$ cat src/rtl/board_row_arbiter.sv
// rtl/board_row_arbiter.sv - board RAM owner arbitrating display row prefetch against game cell access
//
// Purpose:
//   Owns the single-port board RAM (ROWS x COLS cells, address = row*COLS + col).
//   Display row requests have priority over game accesses. A row is streamed into a
//   shadow buffer and then copied to Row in one edge, followed by a row_ready pulse.
//
// Ports:
//   Clk, reset        system clock, synchronous active-high reset
//   disp_req/disp_row display row request (edge-detected) and row number
//   Row               current display row, Row[0] = leftmost cell
//   row_ready         one-cycle pulse after Row has been updated
//   disp_overrun      sticky, a pending display request was overwritten
//   game_*            game cell access: request/we/row/col/wdata in, gnt/rdata/rvalid out
//   mem_*             board RAM: addr/we/wdata out, q in (valid the cycle after the address edge)

module board_row_arbiter #(
    parameter int COLS   = 10,
    parameter int ROWS   = 20,
    parameter int CELL_W = 16,
    parameter int ADDR_W = 8
) (
    input  logic                          Clk,
    input  logic                          reset,
    input  logic                          disp_req,
    input  logic [7:0]                    disp_row,
    output logic [COLS-1:0][CELL_W-1:0]   Row,
    output logic                          row_ready,
    output logic                          disp_overrun,
    input  logic                          game_req,
    input  logic                          game_we,
    input  logic [7:0]                    game_row,
    input  logic [3:0]                    game_col,
    input  logic [CELL_W-1:0]             game_wdata,
    output logic                          game_gnt,
    output logic [CELL_W-1:0]             game_rdata,
    output logic                          game_rvalid,
    output logic [ADDR_W-1:0]             mem_addr,
    output logic                          mem_we,
    output logic [CELL_W-1:0]             mem_wdata,
    input  logic [CELL_W-1:0]             mem_q
);

    localparam logic [1:0] S_IDLE  = 2'd0;
    localparam logic [1:0] S_DISP  = 2'd1;
    localparam logic [1:0] S_DLAST = 2'd2;
    localparam logic [1:0] S_GRD   = 2'd3;

    localparam logic [7:0]        ROWS_L   = 8'(ROWS);
    localparam logic [3:0]        COLS_L   = 4'(COLS);
    localparam logic [3:0]        LAST_COL = 4'(COLS - 1);
    localparam logic [ADDR_W-1:0] COLS_A   = ADDR_W'(COLS);

    logic [1:0]        state;
    logic              disp_req_q;
    logic              pending;
    logic [7:0]        pend_row;
    logic [3:0]        col;
    logic [ADDR_W-1:0] base;
    logic [CELL_W-1:0] shadow [COLS];
    logic              grd_oor;

    logic              disp_rise;
    logic              pending_eff;
    logic [7:0]        sel_row;
    logic [ADDR_W-1:0] sel_base;
    logic              accept;
    logic              game_oor;
    logic [ADDR_W-1:0] game_addr;

    // A rising edge in the accepting cycle is served directly instead of being pended,
    // so the display still wins against a game request arriving in the same cycle.
    assign disp_rise   = disp_req & ~disp_req_q;
    assign pending_eff = pending | disp_rise;
    assign sel_row     = disp_rise ? disp_row : pend_row;
    assign accept      = (state == S_IDLE) && pending_eff;

    // Rows past the bottom of the board wrap to row 0 (end-of-frame request).
    assign sel_base = (sel_row >= ROWS_L) ? '0 : ADDR_W'(sel_row) * COLS_A;

    assign game_oor  = (game_row >= ROWS_L) || (game_col >= COLS_L);
    assign game_addr = game_oor ? '0 : ADDR_W'(game_row) * COLS_A + ADDR_W'(game_col);

    assign game_gnt = !reset && (state == S_IDLE) && !pending_eff && game_req;

    always_comb begin
        mem_addr  = '0;
        mem_we    = 1'b0;
        mem_wdata = game_wdata;
        if (game_gnt) begin
            mem_addr = game_addr;
            mem_we   = game_we && !game_oor;
        end else if (state == S_DISP) begin
            mem_addr = base + ADDR_W'(col);
        end
    end

    always_ff @(posedge Clk) begin
        disp_req_q <= disp_req;
        if (reset) begin
            state        <= S_IDLE;
            pending      <= 1'b0;
            pend_row     <= '0;
            disp_overrun <= 1'b0;
            col          <= '0;
            base         <= '0;
            grd_oor      <= 1'b0;
            Row          <= '0;
            row_ready    <= 1'b0;
            game_rdata   <= '0;
            game_rvalid  <= 1'b0;
        end else begin
            row_ready   <= 1'b0;
            game_rvalid <= 1'b0;

            // Request capture outside IDLE; in IDLE any request is accepted this edge.
            if (state == S_IDLE) begin
                if (disp_rise && pending) begin
                    disp_overrun <= 1'b1;
                end
            end else if (disp_rise) begin
                pending  <= 1'b1;
                pend_row <= disp_row;
                if (pending) begin
                    disp_overrun <= 1'b1;
                end
            end

            case (state)
                S_IDLE: begin
                    if (accept) begin
                        state   <= S_DISP;
                        col     <= '0;
                        base    <= sel_base;
                        pending <= 1'b0;
                    end else if (game_gnt && !game_we) begin
                        state   <= S_GRD;
                        grd_oor <= game_oor;
                    end
                end
                S_DISP: begin
                    // RAM data lags the issued column by one cycle.
                    if (col != 4'd0) begin
                        shadow[col - 4'd1] <= mem_q;
                    end
                    col <= col + 4'd1;
                    if (col == LAST_COL) begin
                        state <= S_DLAST;
                    end
                end
                S_DLAST: begin
                    // Last cell bypasses the shadow so the whole row lands in one edge.
                    shadow[COLS-1] <= mem_q;
                    for (int i = 0; i < COLS - 1; i++) begin
                        Row[i] <= shadow[i];
                    end
                    Row[COLS-1] <= mem_q;
                    row_ready   <= 1'b1;
                    state       <= S_IDLE;
                end
                default: begin
                    game_rdata  <= grd_oor ? '0 : mem_q;
                    game_rvalid <= 1'b1;
                    state       <= S_IDLE;
                end
            endcase
        end
    end

endmodule

$ cat config.mk
export PLATFORM = ihp-sg13g2
export DESIGN_NAME = board_row_arbiter
export DESIGN_NICKNAME = d
export VERILOG_FILES = /design/src/rtl/board_row_arbiter.sv
export SDC_FILE = /design/constraint.sdc
export NUM_CORES = 1
export LEC_CHECK = 0
export ABC_AREA = 1
export BUFFER_PORTS_ARGS = -buffer_cell sg13g2_buf_2
export CELL_PAD_IN_SITES_DETAIL_PLACEMENT = 0
export CELL_PAD_IN_SITES_GLOBAL_PLACEMENT = 1
export CORE_UTILIZATION = 45
export DETAILED_ROUTE_END_ITERATION = 10
export GPL_TIMING_DRIVEN = 0
export PLACE_DENSITY = 0.81
export SLEW_MARGIN = 40
export SYNTH_ARGS = -nofsm -noshare
export SYNTH_HDL_FRONTEND = slang
export SYNTH_SLANG_ARGS = --single-unit
export TNS_END_PERCENT = 10
$ cat constraint.sdc
create_clock -name Clk -period 1.7 [get_ports Clk]
set_input_delay 0.085 -clock Clk [delete_from_list [all_inputs] [get_ports Clk]]
set_output_delay 0.085 -clock Clk [all_outputs]
set_load 0.02 [all_outputs]
# Word-level counts from Yosys, hierarchy flattened
# Memory sizes are Yosys's and may differ from the RTL's. A register that Yosys moved wholly into a read port is not among the register bits.
# Index checks and enable logic that the tools add are counted.
[classes] addsub=4 multipliers=2 n_lt_le_gt_ge=3 n_eq_ne=7 mux=32 bitwise_logic=4 reduce_logical=24
[op_table] cell="two-way mux 8 bit" count=5
[op_table] cell="two-way mux 16 bit" count=2
[op_table] cell="two-way mux 1 bit" count=18
[op_table] cell="adder 8 x 4 -> 8 bit" count=2
[op_table] cell=">= comparator 8 x 5 -> 1 bit (second input constant)" count=2
[op_table] cell="multiplier 8 x 3 -> 7 bit (second input constant)" count=2
[op_table] cell="OR reduction 16 bit" count=1
[op_table] cell="two-way mux 4 bit" count=2
[op_table] cell="one-hot mux 4 bit (2 select lines)" count=1
[op_table] cell="logical AND 1 bit" count=7
[op_table] cell="two-way mux 2 bit" count=3
[op_table] cell="AND reduction 2 bit" count=3
[op_table] cell="AND reduction 3 bit" count=2
[op_table] cell="nonzero test 2 bit" count=3
[op_table] cell="adder 4 x 1 -> 4 bit (second input constant)" count=1
[op_table] cell="equality test 4 bit (second input constant)" count=1
[op_table] cell=">= comparator 4 bit (second input constant)" count=1
[op_table] cell="zero test 1 bit" count=4
[op_table] cell="!= test 2 x 1 -> 1 bit (second input constant)" count=2
[op_table] cell="one-hot mux 2 bit (2 select lines)" count=1
[op_table] cell="nonzero test 4 bit" count=1
[op_table] cell="subtractor 4 x 1 -> 4 bit (second input constant)" count=1
[op_table] cell="!= test 3 x 2 -> 1 bit (second input constant)" count=1
[op_table] cell="OR reduction 3 bit" count=1
[op_table] cell="other kinds (8)" count=9
[totals] ff_bits=60 ram_bits=160 in_bits=57 wordCells=89 memories=1
[mem_list] name="shadow" words=10 word_bits=16 read_ports=9 rd_clocked_by_memory_dff=9 write_ports=1 line="60" source="logic [CELL_W-1:0] shadow [COLS];"

# Depth between registers and ports, before layout
# Gate-level depths: netlist of the first run.
[depth] depth_word=10 mapped_depth=14 depth_no_buf=13

# Least setup slack after synthesis of the first run
# OpenSTA, ideal clock, no wires.
[synth_timing] path_type="register to output" from="register state[1]" to="output port mem_addr[5]" arrival_time_ps=1162 required_ps=1615 slack_ps=453 stages_incl_launch_ff=10 path_cell_list="dfrbpq_1 buf_4 nor2_1 inv_2 nor2_2 and3_2 nand2_1 inv_2 nand2_1 o21ai_1"
[synth_via] elab_chain_len=5
[synth_rtl] element="start, declared" line="54" source="logic [1:0] state;"
[synth_rtl] element="start signal, assigned" line="101" source="state <= S_IDLE;"
[synth_rtl] element="start signal, assigned" line="132" source="state <= S_DISP;"
[synth_rtl] element="start signal, assigned" line="137" source="state <= S_GRD;"
[synth_rtl] element="zero test 2 bit" line="84" source="assign game_gnt = !reset && (state == S_IDLE) && !pending_eff && game_req;"
[synth_rtl] element="logical AND 1 bit (3 in a row)" line="84"
[synth_rtl] element="named net game_gnt" line="35" source="output logic game_gnt,"
[synth_rtl] element="two-way mux 8 bit" line="90" source="if (game_gnt) begin"
[synth_rtl] element="end, declared" line="38" source="output logic [ADDR_W-1:0] mem_addr,"
# The timed path passes the listed nets, and every way through them passes these cells.

# Worst setup path in the final report of the first run
[layout_timing] from="register state[1]" to="output port mem_addr[1]"
[layout_via] elab_chain_len=5
[layout_rtl] element="zero test 2 bit" line="84"
[layout_rtl] element="logical AND 1 bit (3 in a row)" line="84"
[layout_rtl] element="two-way mux 8 bit (*)" line="90"
# Mark *: on every way between the ends. The rest lies on a longest branch, timed or not.

==> results of run 1 <==
-- worst register-to-register path, delay by kind of cell, from the launching register on --
| kind | cells | stage delay [ns] |
|---|---|---|
| buf+inv | 7 | 0.61 |
| simple gates | 6 | 0.62 |
| compound gates | 1 | 0.06 |
| flops | 1 | 0.17 |
-- timing repair --
item                                    in CTS  in global routing
resized for setup                            6                 23
endpoints found under the setup margin      18                101
setup buffers                                1                 12
hold endpoints to repair                    18                  0
pin swaps                                    1                  9
hold buffers                                18                  0
-- state kept, by name, summed over array words and instances, names as in the netlist --
signal	count
disp_overrun	1
base	7
state	2
row_ready	1
pending	1
shadow	144
grd_oor	1
disp_req_q	1
game_rdata	16
game_rvalid	1
pend_row	8
Row	160
col	4
-- logic make-up after synthesis --
| kind of cell | count (synthesis) | synth area share |
|---|---|---|
| other cells | 1 | 0.000269 |
| xor+xnor | 19 | 0.0102 |
| buf+inv | 314 | 0.0756 |
| simple gates | 355 | 0.105 |
| compound gates | 527 | 0.178 |
| flops | 347 | 0.631 |
-- report_power, final --
| group | switching (mW) | internal, mW |
|---|---|---|
| Sequential | 0.687 | 13.6 |
| Clock | 2.42 | 4.55 |
| Combinational | 2.94 | 1.61 |
| Total | 6.05 | 19.7 |
-- cell usage in the layout, fill, tap and decap left out, types with 2 or more instances in the layout --
master / netlist / layout
a22oi_1: 2 / 2
nand2b_1: 15 / 15
nand3_1: 51 / 51
buf_8: 2 / 13
nor3_1: 5 / 5
buf_1: 80 / 188
nand2_2: 11 / 16
xnor2_1: 14 / 14
buf_2: 30 / 280
dfrbpq_1: 347 / 346
nor2_1: 26 / 22
buf_16: 0 / 49
nor2_2: 4 / 8
o21ai_1: 336 / 336
nor3_2: 3 / 3
tiehi: 1 / 347
buf_4: 3 / 3
or2_1: 2 / 2
xor2_1: 5 / 5
nor2b_1: 2 / 2
dlygate4sd3_1: 0 / 18
nand2_1: 231 / 226
a21oi_1: 185 / 184
inv_4: 1 / 3
inv_2: 3 / 2
inv_1: 195 / 194
a21oi_2: 2 / 3
-- worst paths after layout --
kind,start,end
max reg2reg,state[1],shadow[7][10]
max,state[1],mem_addr[1]
min reg2reg,shadow[1][10],Row[26]
min,reset,col[2]
-- metal layers --
layer / up-vias / track usage / wire length (microns)
Metal1: 6602 / - / -
Metal3: 230 / 0.175 / 29600
Metal4: 7 / 0.00192 / 1790
Metal5: - / 0 / 33
Metal2: 5859 / 0.277 / 36400
-- layout make-up --
| cell class | instances | area share |
|---|---|---|
| plain buffers | 115 | 0.0271 |
| clock buffers | 58 | 0.0689 |
| inverters | 199 | 0.0312 |
| multi-input cells | 901 | 0.225 |
| flip-flops and latches | 347 | 0.481 |
| tie cells | 347 | 0.0713 |
| repair buffers | 378 | 0.0956 |
-- metrics by stage --
step	area [sq um]	std cells	power, mW
after CTS	35200	2333	25.8
after global routing	35300	2345	26.7
after detailed placement	32400	2256	18.8
after floorplan	29500	1909	16.7
final	35300	2345	25.8
after global placement	31600	2150	18.5
==> summary.txt, run 1 <==
STA
  • Max-slew violation count: 0
  • Tcrit/Tclk final: 0.955
  • Clk_skew: 0.0122 ns
  • Setup TNS Final: 0 ns
  • Relative slew slack: 0.792
  • Final Critical Period: ~1.6 ns
  • Final worst setup slack: ~0.076 ns
  • FMAX: 0.616 GHz
  • Final Hold Fails: 0
  • Unrepaired setup endpoints after global routing: yes
  • Final setup viols: 0
  • Worst Max-Slew Pin Slew: between 0.5 and 0.6 ns
  • Hold slack: 0.0353 ns
  • Max-fanout violation count: 0

Finish
  • Final core utilization: 0.598
  • Antenna Cells: 0
  • Final net count: 2399
  • Fillers: 3179
  • Layout area overhead: 31.1%
  • Area of the multi-input gates: roughly 7900 sq um
  • Storage cell area: 17000 sq um
  • Layout cell share with drive strength beyond 1: 0.163

Synthesis
  • Top_reg_cell synth: dfrbpq_1
  • Syn_area_per_cell: ~17 sq um
  • Yosys warns: 1
  • Cell taking the most area after synthesis: dfrbpq_1
  • Synth cell count leaders: dfrbpq_1 (347), o21ai_1 (336), nand2_1 (231)
  • Synth top area cells: dfrbpq_1 (63%), o21ai_1 (11%), a21oi_1 (6.2%), nand2_1 (6.2%), inv_1 (3.9%)
  • Mapped cell area: 26900 sq um
  • Yosys reg bits: 347
  • Post-synth cell types: 32
  • Most frequent cell after synthesis: dfrbpq_1
  • Mapped Cells: 1563
  • Post-synthesis sequential area ratio: 0.631
  • Yosys top cell area share: 0.631

Floorplanning
  • Cell Rows: 64
  • Starting Density: 0.456
  • Core area: between 50000 and 60000 sq um
  • N_taps: 0
  • Io pins: ~260
  • Die area: 78200 sq um
  • Die height: 280 microns
  • Die Wd: 280 microns

Worst setup path
  • Critical Path, Cell by Cell: buf_4 -> nor2_2 -> inv_4 -> buf_8 -> nor2_2 -> and3_2 -> nand2_2 -> inv_4 -> nand3_1 -> o21ai_1 -> buf_2
  • Max stage delay on crit path: 0.17 ns
  • Data required time of the critical path: 1.62 ns
  • Critical path class: flop to primary output
  • Worst-case reg-to-reg path depth: 14
  • Startpoint Class: flop
  • Delay-heaviest family, CP: simple AND/OR/NAND/NOR gates
  • Arrival @ worst endpoint: 1.54 ns
  • Critical Path Stages: 11
  • Crit-path slowest cell: dfrbpq_1
  • Reg2reg setup slack: 0.10 ns
  • CP Max Fanout: 8
  • CP Capture Type: primary output
  • WP buf/inv: 5

Route
  • WL/cell: 28.9 microns
  • DR DRC count: 0
  • Final ANT Viol Nets: 0
  • Routed wire length: between 60000 and 70000 microns
  • First drt pass iteration count: 4
  • Vias: 12700
  • Initial DRC count: 607
  • Via-per-instance ratio: 5.41

Power
  • Pwr dens: approximately 730 nW/um^2
  • Static Leak: roughly 1700 nW
  • IR drop worst, VDD: 0.0286 V

Placement
  • Hpwl dp: 52700 microns
  • Dpl ws: -0.155 ns
  • Final GP Congestion: 0.515
  • Port bufs: around 240

CTS
  • Clock Pin Slew Worst Setup and Hold Paths: 0.03 ns
  • Max clock buf depth: 3
  • CTS tree: built
  • Clk sink count: 347
  • Later-pin clock latency in the skew report: around 0.32 ns
  • CTS H-tree depth: 3
  • Total CTS buffers: between 50 and 60
  • Clk root buf: buf_8

Global routing
  • First-pass GRT wire length: 98000 microns
  • Initial antenna violation count: 0
  • Largest net degree at the start of global routing: 9
  • GRT Util Overall: 0.111
  • GRT Residual Overflow: 0
  • Number of global-route vias before repair: 12900

Hold path
  • HP Class: primary input to flop
  • Hold path depth: 2

Status
  • Status: completed

Run
  • Max Cap Violations: 0
(Power assumes the default switching activity.)
==> run 2: changes to the inputs <==
--- a/config.mk
+++ b/config.mk
@@ -5,14 +5,15 @@
 export SDC_FILE = /design/constraint.sdc
 export NUM_CORES = 1
 export LEC_CHECK = 0
-export ABC_AREA = 1
+export ABC_AREA = 0
 export BUFFER_PORTS_ARGS = -buffer_cell sg13g2_buf_2
 export CELL_PAD_IN_SITES_DETAIL_PLACEMENT = 0
 export CELL_PAD_IN_SITES_GLOBAL_PLACEMENT = 1
 export CORE_UTILIZATION = 45
 export DETAILED_ROUTE_END_ITERATION = 10
 export GPL_TIMING_DRIVEN = 0
-export PLACE_DENSITY = 0.81
+export MAX_ROUTING_LAYER = Metal4
+export PLACE_DENSITY = 0.79
 export SLEW_MARGIN = 40
 export SYNTH_ARGS = -nofsm -noshare
 export SYNTH_HDL_FRONTEND = slang
==> run 2 against run 1 <==
  * Global-route usage grew 3.8 points
  * Utilization shrank 0.22 points
  * Combinational power shrank 80%
  * Synthesized cell count shrank 7.9%
  * First-iteration DRC count grew 8.1%
  * Register-to-register slack lost 0.04 ns
  * Cell count shrank 5.5%
  * Sequential cell count is the same
  * Critical path depth shrank 2
  * Clock power is essentially flat
  * Critical path type is now flop to flop
  * Largest cell class unchanged
==> summary.txt, run 2 <==
Route
  • Metal2 wire length: 35300 microns (was 36400 microns)
  • Initial DRC count: 656 (was 607)
  • Via-per-instance ratio: 5.37 (was 5.41)
  • Routed wire length: 67200 microns (was 67900 microns)
  • First drt pass iteration count: 5 (was 4)
  • Final ANT Viol Nets: 0 (unchanged)
  • WL/cell: 30.3 microns (was 28.9 microns)
  • Vias: 11900 (was 12700)
  • Metal4 routed WL: 1330 microns (was 1790 microns)
  • Metal3 wire len: 30600 microns (was 29600 microns)
  • DR DRC count: 0 (unchanged)

Synthesis
  • Mapped Cells: 1439 (was 1563)
  • Yosys reg bits: 347 (unchanged)
  • Synth cell count leaders: nand2_1 (363), dfrbpq_1 (347), a21oi_1 (183) (was dfrbpq_1 (347), o21ai_1 (336), nand2_1 (231))
  • Post-synth cell types: 33 (was 32)
  • Syn_area_per_cell: 19.4 sq um (was 17.2 sq um)
  • Cell taking the most area after synthesis: dfrbpq_1 (unchanged)
  • Yosys top cell area share: 0.610 (was 0.631)
  • Most frequent cell after synthesis: nand2_1 (was dfrbpq_1)
  • Mapped cell area: 27900 sq um (was 26900 sq um)
  • Top_reg_cell synth: dfrbpq_1 (unchanged)
  • Synth top area cells: dfrbpq_1 (61%), mux2_1 (10%), nand2_1 (9.4%), a21oi_1 (6.0%), buf_1 (2.1%) (was dfrbpq_1 (63%), o21ai_1 (11%), a21oi_1 (6.2%), nand2_1 (6.2%), inv_1 (3.9%))
  • Yosys warns: 1 (unchanged)
  • Post-synthesis sequential area ratio: 0.610 (was 0.631)

Placement
  • Hpwl dp: 52100 microns (was 52700 microns)
  • Port bufs: 235 (was 241)
  • Final GP Congestion: 0.680 (was 0.515)
  • Placed cells: 2121 (was 2256)
  • Dpl ws: -0.296 ns (was -0.155 ns)

STA
  • Final worst setup slack: 0.0631 ns (was 0.0757 ns)
  • Final setup viols: 0 (unchanged)
  • Tcrit/Tclk final: 0.963 (was 0.955)
  • Final Critical Period: 1.64 ns (was 1.62 ns)
  • Clk_skew: 0.0107 ns (was 0.0122 ns)
  • FMAX: 0.611 GHz (was 0.616 GHz)
  • Worst Max-Slew Pin Slew: 0.458 ns (was 0.522 ns)
  • Max-fanout violation count: 0 (unchanged)
  • Relative slew slack: 0.817 (was 0.792)
  • Max-slew violation count: 0 (unchanged)
  • Unrepaired setup endpoints after global routing: yes (unchanged)
  • Hold slack: 0.121 ns (was 0.0353 ns)
  • Final Hold Fails: 0 (unchanged)

CTS
  • Clock Pin Slew Worst Setup and Hold Paths: 0.03 ns (about the same)
  • Clk root buf: buf_8 (unchanged)
  • CTS H-tree depth: 3 (unchanged)
  • CTS tree: built (unchanged)
  • Total CTS buffers: 53 (unchanged)
  • Later-pin clock latency in the skew report: 0.32 ns (about the same)
  • Max clock buf depth: 3 (unchanged)
  • Clk sink count: 347 (unchanged)

Power
  • P_sw: 3.08 mW (was 6.05 mW)
  • Comb pwr share: 0.048 (was 0.176)
  • Sw frac: 0.159 (was 0.235)
  • Internal power: 16.3 mW (was 19.7 mW)
  • Pwr dens: 533 nW/um^2 (was 730 nW/um^2)
  • Static Leak: 1760 nW (was 1680 nW)
  • Clk pwr share: 0.360 (was 0.270)
  • Sequential share of power: 0.593 (was 0.553)
  • IR drop worst, VDD: 0.0262 V (was 0.0286 V)

Floorplanning
  • Die area: 80600 sq um (was 78200 sq um)
  • Die Wd: 284 microns (was 280 microns)
  • Cell Rows: 65 (was 64)
  • Starting Density: 0.456 (about the same)
  • Core area: 61100 sq um (was 59100 sq um)
  • Io pins: 262 (unchanged)
  • N_taps: 0 (unchanged)
  • Die height: 284 microns (was 280 microns)

Finish
  • Top reg by flops: Row (unchanged)
  • Biggest regs: Row: 160 flops, shadow: 144 flops, game_rdata: 16 flops (unchanged)
  • Layout cell share with drive strength beyond 1: 0.183 (was 0.163)
  • Commonest non-fill, non-tap cells in the layout: nand2_1 (361), tiehi (347), dfrbpq_1 (344) (was tiehi (347), dfrbpq_1 (346), o21ai_1 (336))
  • Commonest non-fill, non-tap cell in the layout: nand2_1 (was tiehi)
  • Area of the multi-input gates: 9410 sq um (was 7940 sq um)
  • Storage cell area: 17000 sq um (about the same)
  • Final net count: 2271 (was 2399)
  • Layout area overhead: 30.5% (was 31.1%)
  • Post-Layout Cell Count: 2217 (was 2345)
  • Number of flip-flops in the largest register: 160 (unchanged)
  • Final core utilization: 0.596 (was 0.598)
  • Antenna Cells: 0 (unchanged)
  • Fillers: 3171 (was 3179)

Worst setup path
  • Crit-path slowest cell: nor4_2 (was dfrbpq_1)
  • Data required time of the critical path: 1.90 ns (was 1.62 ns)
  • Critical path class: flop to flop (was flop to primary output)
  • CP Max Fanout: 8 (unchanged)
  • Startpoint Class: flop (unchanged)
  • Max stage delay on crit path: 0.27 ns (was 0.17 ns)
  • Critical Path, Cell by Cell: nor2b_2 -> buf_8 -> buf_2 -> nand2b_2 -> nor4_2 -> buf_8 -> buf_8 -> buf_2 -> mux2_1 (was buf_4 -> nor2_2 -> inv_4 -> buf_8 -> nor2_2 -> and3_2 -> nand2_2 -> inv_4 -> nand3_1 -> o21ai_1 -> buf_2)
  • Arrival @ worst endpoint: 1.83 ns (was 1.54 ns)
  • WP buf/inv: 5 (unchanged)
  • Delay-heaviest family, CP: buffers and inverters (was simple AND/OR/NAND/NOR gates)
  • Crit. Startpoint: state[0] (was state[1])
  • Most used cell, CP: buf_8
  • CP Capture Type: flop (was primary output)
  • Critical R2R Launch: state[0] (was state[1])

Hold path
  • Hold_sp: game_we (was reset)
  • HP Class: primary input to flop (unchanged)

Global routing
  • Number of global-route vias before repair: 12500 (was 12900)
  • Largest net degree at the start of global routing: 9 (unchanged)
  • Initial antenna violation count: 0 (unchanged)
  • First-pass GRT wire length: 97900 microns (was 98000 microns)
  • GRT Residual Overflow: 0 (unchanged)
  • GRT Util Overall: 0.149 (was 0.111)

Status
  • Status: completed (unchanged)

Run
  • Max Cap Violations: 0 (unchanged)
[run 2: logic make-up (layout without fill, tap and decap cells)]
logic type      Yosys count  count (layout)  synth area share
simple gates            488             488             0.136
flops                   347             347             0.610
compound gates          247             247            0.0842
buf+inv                 173             605            0.0539
mux                     157             157             0.102
xor+xnor                 26              26            0.0135
other cells               1             347          0.000260
[run 2: power by group through the flow]
stage               Sequential (mW)  Combinational, mW  Clock (mW)
finish                         11.5              0.927        6.97
global route                   11.5               1.03        7.30
CTS                            11.5              0.907        7.02
detailed placement             11.6              0.861           0
global placement               11.6              0.783           0
floorplan                      11.6              0.530           0
[run 2: final timing paths]
check | end | slack (ns) | cells past startpoint
worst max-delay path | shadow[7][13] | 0.06 | 9
worst min-delay path | state[1] | 0.12 | 4
worst max register to register | shadow[7][13] | 0.06 | 9
worst min register to register | Row[50] | 0.28 | 2
[run 2: worst reg2reg max path, stage delays in order, from the launching register on]
cell      delay [ns]
dfrbpq_2        0.19
nor2b_2         0.12
buf_8           0.08
buf_2           0.12
nand2b_2        0.13
nor4_2          0.27
buf_8           0.17
buf_8           0.09
buf_2           0.14
mux2_1          0.19
[run 2: per-layer routing]
| metal | vias to the layer above | part of all wire | track usage |
|---|---|---|---|
| Metal3 | 189 | 0.46 | 0.175 |
| Metal1 | 6271 | - | - |
| Metal2 | 5436 | 0.52 | 0.261 |
| Metal5 | - | 0 | - |
| Metal4 | 0 | 0.020 | 0.00223 |
[run 2: area by class of cell]
| cell class | instances | share of cell area |
|---|---|---|
| clock buffers | 58 | 0.0669 |
| flip-flops and latches | 347 | 0.467 |
| inverters | 31 | 0.00479 |
| multi-input cells | 918 | 0.259 |
| repair buffers | 375 | 0.0965 |
| tie cells | 347 | 0.0692 |
| plain buffers | 141 | 0.0366 |
[run 2: repair_timing]
| action | CTS | global route |
|---|---|---|
| gates resized for setup | 25 | 28 |
| hold buffers | 24 | 0 |
| setup buffers | 4 | 11 |
| setup endpoints to repair | 133 | 147 |
| pin swaps | 4 | 11 |
| hold endpoints to repair | 24 | 0 |
[run 2: stage by stage]
step	power, mW	setup TNS [ns]	cell area [sq um]
2_1_floorplan	12.1	0	30400
3_3_place_gp	12.4	0	32500
3_5_place_dp	12.4	-16.49	33300
4_1_cts	19.4	0	36200
5_1_grt	19.8	-0.260	36400
6_report	19.4	0	36400
==> run 3: changes to the inputs <==
--- a/config.mk
+++ b/config.mk
@@ -9,11 +9,11 @@
 export BUFFER_PORTS_ARGS = -buffer_cell sg13g2_buf_2
 export CELL_PAD_IN_SITES_DETAIL_PLACEMENT = 0
 export CELL_PAD_IN_SITES_GLOBAL_PLACEMENT = 1
-export CORE_UTILIZATION = 45
+export CORE_UTILIZATION = 25
 export DETAILED_ROUTE_END_ITERATION = 10
 export GPL_TIMING_DRIVEN = 0
 export MAX_ROUTING_LAYER = Metal4
-export PLACE_DENSITY = 0.79
+export PLACE_DENSITY = 0.48
 export SLEW_MARGIN = 40
 export SYNTH_ARGS = -nofsm -noshare
 export SYNTH_HDL_FRONTEND = slang
==> run 3 against run 2 <==
  * Worst setup slack worse by 0.0013 ns
  * Routed wire length increased by 15%
  * Design area rose by 0.48%
  * Critical endpoint is now base[6]
==> summary.txt, run 3 (synthesis gave the netlist of run 2 again) <==
Status
  • Status: completed (unchanged)

Power
  • IR drop worst, VDD: 0.0260 V (was 0.0262 V)
  • Pwr dens: 544 nW/um^2 (was 533 nW/um^2)
  • Comb pwr share: 0.048 (about the same)
  • Sw frac: 0.164 (was 0.159)
  • Clk pwr share: 0.375 (was 0.360)
  • Internal power: 16.6 mW (was 16.3 mW)
  • Static Leak: 4750 nW (was 1760 nW)
  • P_sw: 3.26 mW (was 3.08 mW)
  • Sequential share of power: 0.577 (was 0.593)

Worst setup path
  • Data required time of the critical path: 1.86 ns (was 1.90 ns)
  • WP buf/inv: 6 (was 5)
  • Arrival @ worst endpoint: 1.80 ns (was 1.83 ns)
  • Critical path class: primary input to flop (was flop to flop)
  • Startpoint Class: primary input (was flop)
  • Critical Path, Cell by Cell: dlygate4sd3_1 -> buf_2 -> nor2b_2 -> buf_4 -> buf_1 -> buf_2 -> buf_1 -> mux2_1 -> xnor2_1 -> a22oi_1 -> nor2_1 (was nor2b_2 -> buf_8 -> buf_2 -> nand2b_2 -> nor4_2 -> buf_8 -> buf_8 -> buf_2 -> mux2_1)
  • CP Capture Type: flop (unchanged)
  • Delay-heaviest family, CP: buffers and inverters (unchanged)
  • CP Max Fanout: 8 (unchanged)
  • Max stage delay on crit path: 0.34 ns (was 0.27 ns)
  • Crit-path slowest cell: dlygate4sd3_1 (was nor4_2)

Finish
  • Commonest non-fill, non-tap cell in the layout: nand2_1 (unchanged)
  • Antenna Cells: 0 (unchanged)
  • Number of flip-flops in the largest register: 160 (unchanged)
  • Post-route cell area: 36600 sq um (was 36400 sq um)
  • Final net count: 2270 (was 2271)
  • Top reg by flops: Row (unchanged)
  • Commonest non-fill, non-tap cells in the layout: nand2_1 (359), tiehi (347), dfrbpq_1 (346) (was nand2_1 (361), tiehi (347), dfrbpq_1 (344))
  • Layout area overhead: 31.1% (was 30.5%)
  • Layout cell share with drive strength beyond 1: 0.184 (was 0.183)
  • Biggest regs: Row: 160 flops, shadow: 144 flops, game_rdata: 16 flops (unchanged)

STA
  • Worst Max-Slew Pin Slew: 0.498 ns (was 0.458 ns)
  • FMAX: 0.610 GHz (was 0.611 GHz)
  • Unrepaired setup endpoints after global routing: yes (unchanged)
  • Max-slew violation count: 0 (unchanged)
  • Tcrit/Tclk final: 0.964 (was 0.963)
  • Max-fanout violation count: 0 (unchanged)
  • Clk_skew: 0.00564 ns (was 0.0107 ns)
  • Final Critical Period: 1.64 ns (about the same)
  • Final setup viols: 0 (unchanged)
  • Relative slew slack: 0.801 (was 0.817)
  • Setup TNS Final: 0 ns (unchanged)
  • Final Hold Fails: 0 (unchanged)

Route
  • WL/cell: 34.8 microns (was 30.3 microns)
  • DR DRC count: 0 (unchanged)
  • Via-per-instance ratio: 5.17 (was 5.37)
  • Initial DRC count: 348 (was 656)
  • Routed wire length: 77100 microns (was 67200 microns)
  • Vias: 11500 (was 11900)
  • First drt pass iteration count: 4 (was 5)
  • Final ANT Viol Nets: 0 (unchanged)

Global routing
  • Largest net degree at the start of global routing: 9 (unchanged)
  • Initial antenna violation count: 1 (was 0)
  • First-pass GRT wire length: 108000 microns (was 97900 microns)
  • GRT Residual Overflow: 0 (unchanged)
  • Number of global-route vias before repair: 12600 (was 12500)
  • GRT Util Overall: 0.100 (was 0.149)

Placement
  • Hpwl dp: 60300 microns (was 52100 microns)
  • Port bufs: 235 (unchanged)
  • DP Area: 33300 sq um (unchanged)
  • Final GP Congestion: 0.704 (was 0.680)

Hold path
  • HP Class: primary input to flop (unchanged)

Floorplanning
  • N_taps: 0 (unchanged)
  • Io pins: 262 (unchanged)
  • Cell Rows: 87 (was 65)
  • Die area: 136000 sq um (was 80600 sq um)
  • Core area: 110000 sq um (was 61100 sq um)
  • Die height: 369 microns (was 284 microns)
  • Die Wd: 369 microns (was 284 microns)
  • Starting Density: 0.254 (was 0.456)

CTS
  • CTS H-tree depth: 3 (unchanged)
  • Max clock buf depth: 3 (unchanged)
  • Clk sink count: 347 (unchanged)
  • Later-pin clock latency in the skew report: 0.28 ns (was 0.32 ns)
  • Total CTS buffers: 53 (unchanged)
  • Clock Pin Slew Worst Setup and Hold Paths: 0.03 ns (about the same)
  • Clk root buf: buf_16 (was buf_8)
  • CTS tree: built (unchanged)

Run
  • Max Cap Violations: 0 (unchanged)
[run 3: layout make-up]
type / count / area [sq um]
buffer: 141 / 1360
clock buffer: 57 / 2590
clock inverter: 2 / 16.3
fill: 7173 / 73100
inverter: 31 / 174
multi-input combinational: 918 / 9420
sequential: 347 / 17000
tie: 347 / 2520
timing repair buffer: 374 / 3490
[run 3: per-layer routing]
layer,wire length [microns],track usage
Metal2,39900,0.167
Metal3,36700,0.127
Metal5,0,-
Metal4,525,0.000463
[run 3: metrics by stage]
stage,util,hold WS (ns),worst slack [ns],cells,power [mW]
6_report,0.333,0.0654,0.0618,2217,19.9
5_1_grt,0.333,0.0116,-0.0742,2217,20.4
4_1_cts,0.332,0.000826,-0.00655,2205,20.0
3_5_place_dp,0.303,0.203,-0.396,2121,12.5
3_3_place_gp,0.297,0.196,0.0919,2020,12.4
2_1_floorplan,-,0.117,0.565,1785,12.1
[run 3: tightest hold or removal path: cells and delay by family]
kind	cells	cell delay (ns)
AO/OA/AOI/OAI	1	0.05
AND/OR/NAND/NOR	1	0.05
buffers and inverters	1	0.12
[run 3: power by group through the flow]
stage	registers [mW]	logic (mW)	clock network, mW
floorplan	11.6	0.530	0
global placement	11.6	0.838	0
detailed placement	11.6	0.911	0
CTS	11.5	0.955	7.58
global route	11.5	1.07	7.88
finish	11.5	0.947	7.47
[run 3: path summary, 6_finish.rpt]
check	from	to	slack, ns	cells past startpoint
hold reg to reg	shadow[4][8]	Row[72]	0.29	2
hold / removal	disp_row[3]	pend_row[3]	0.07	3
setup / recovery	disp_req	base[6]	0.06	11
setup reg to reg	state[1]	Row[70]	0.14	10
[run 3: repair_timing]
item,4_1_cts,5_1_grt
endpoints found under the setup margin,169,146
cloned,0,0
hold buffers,21,0
gates resized for setup,36,28
pin swaps,4,10
setup buffers,4,13
endpoints found under the hold margin,21,0
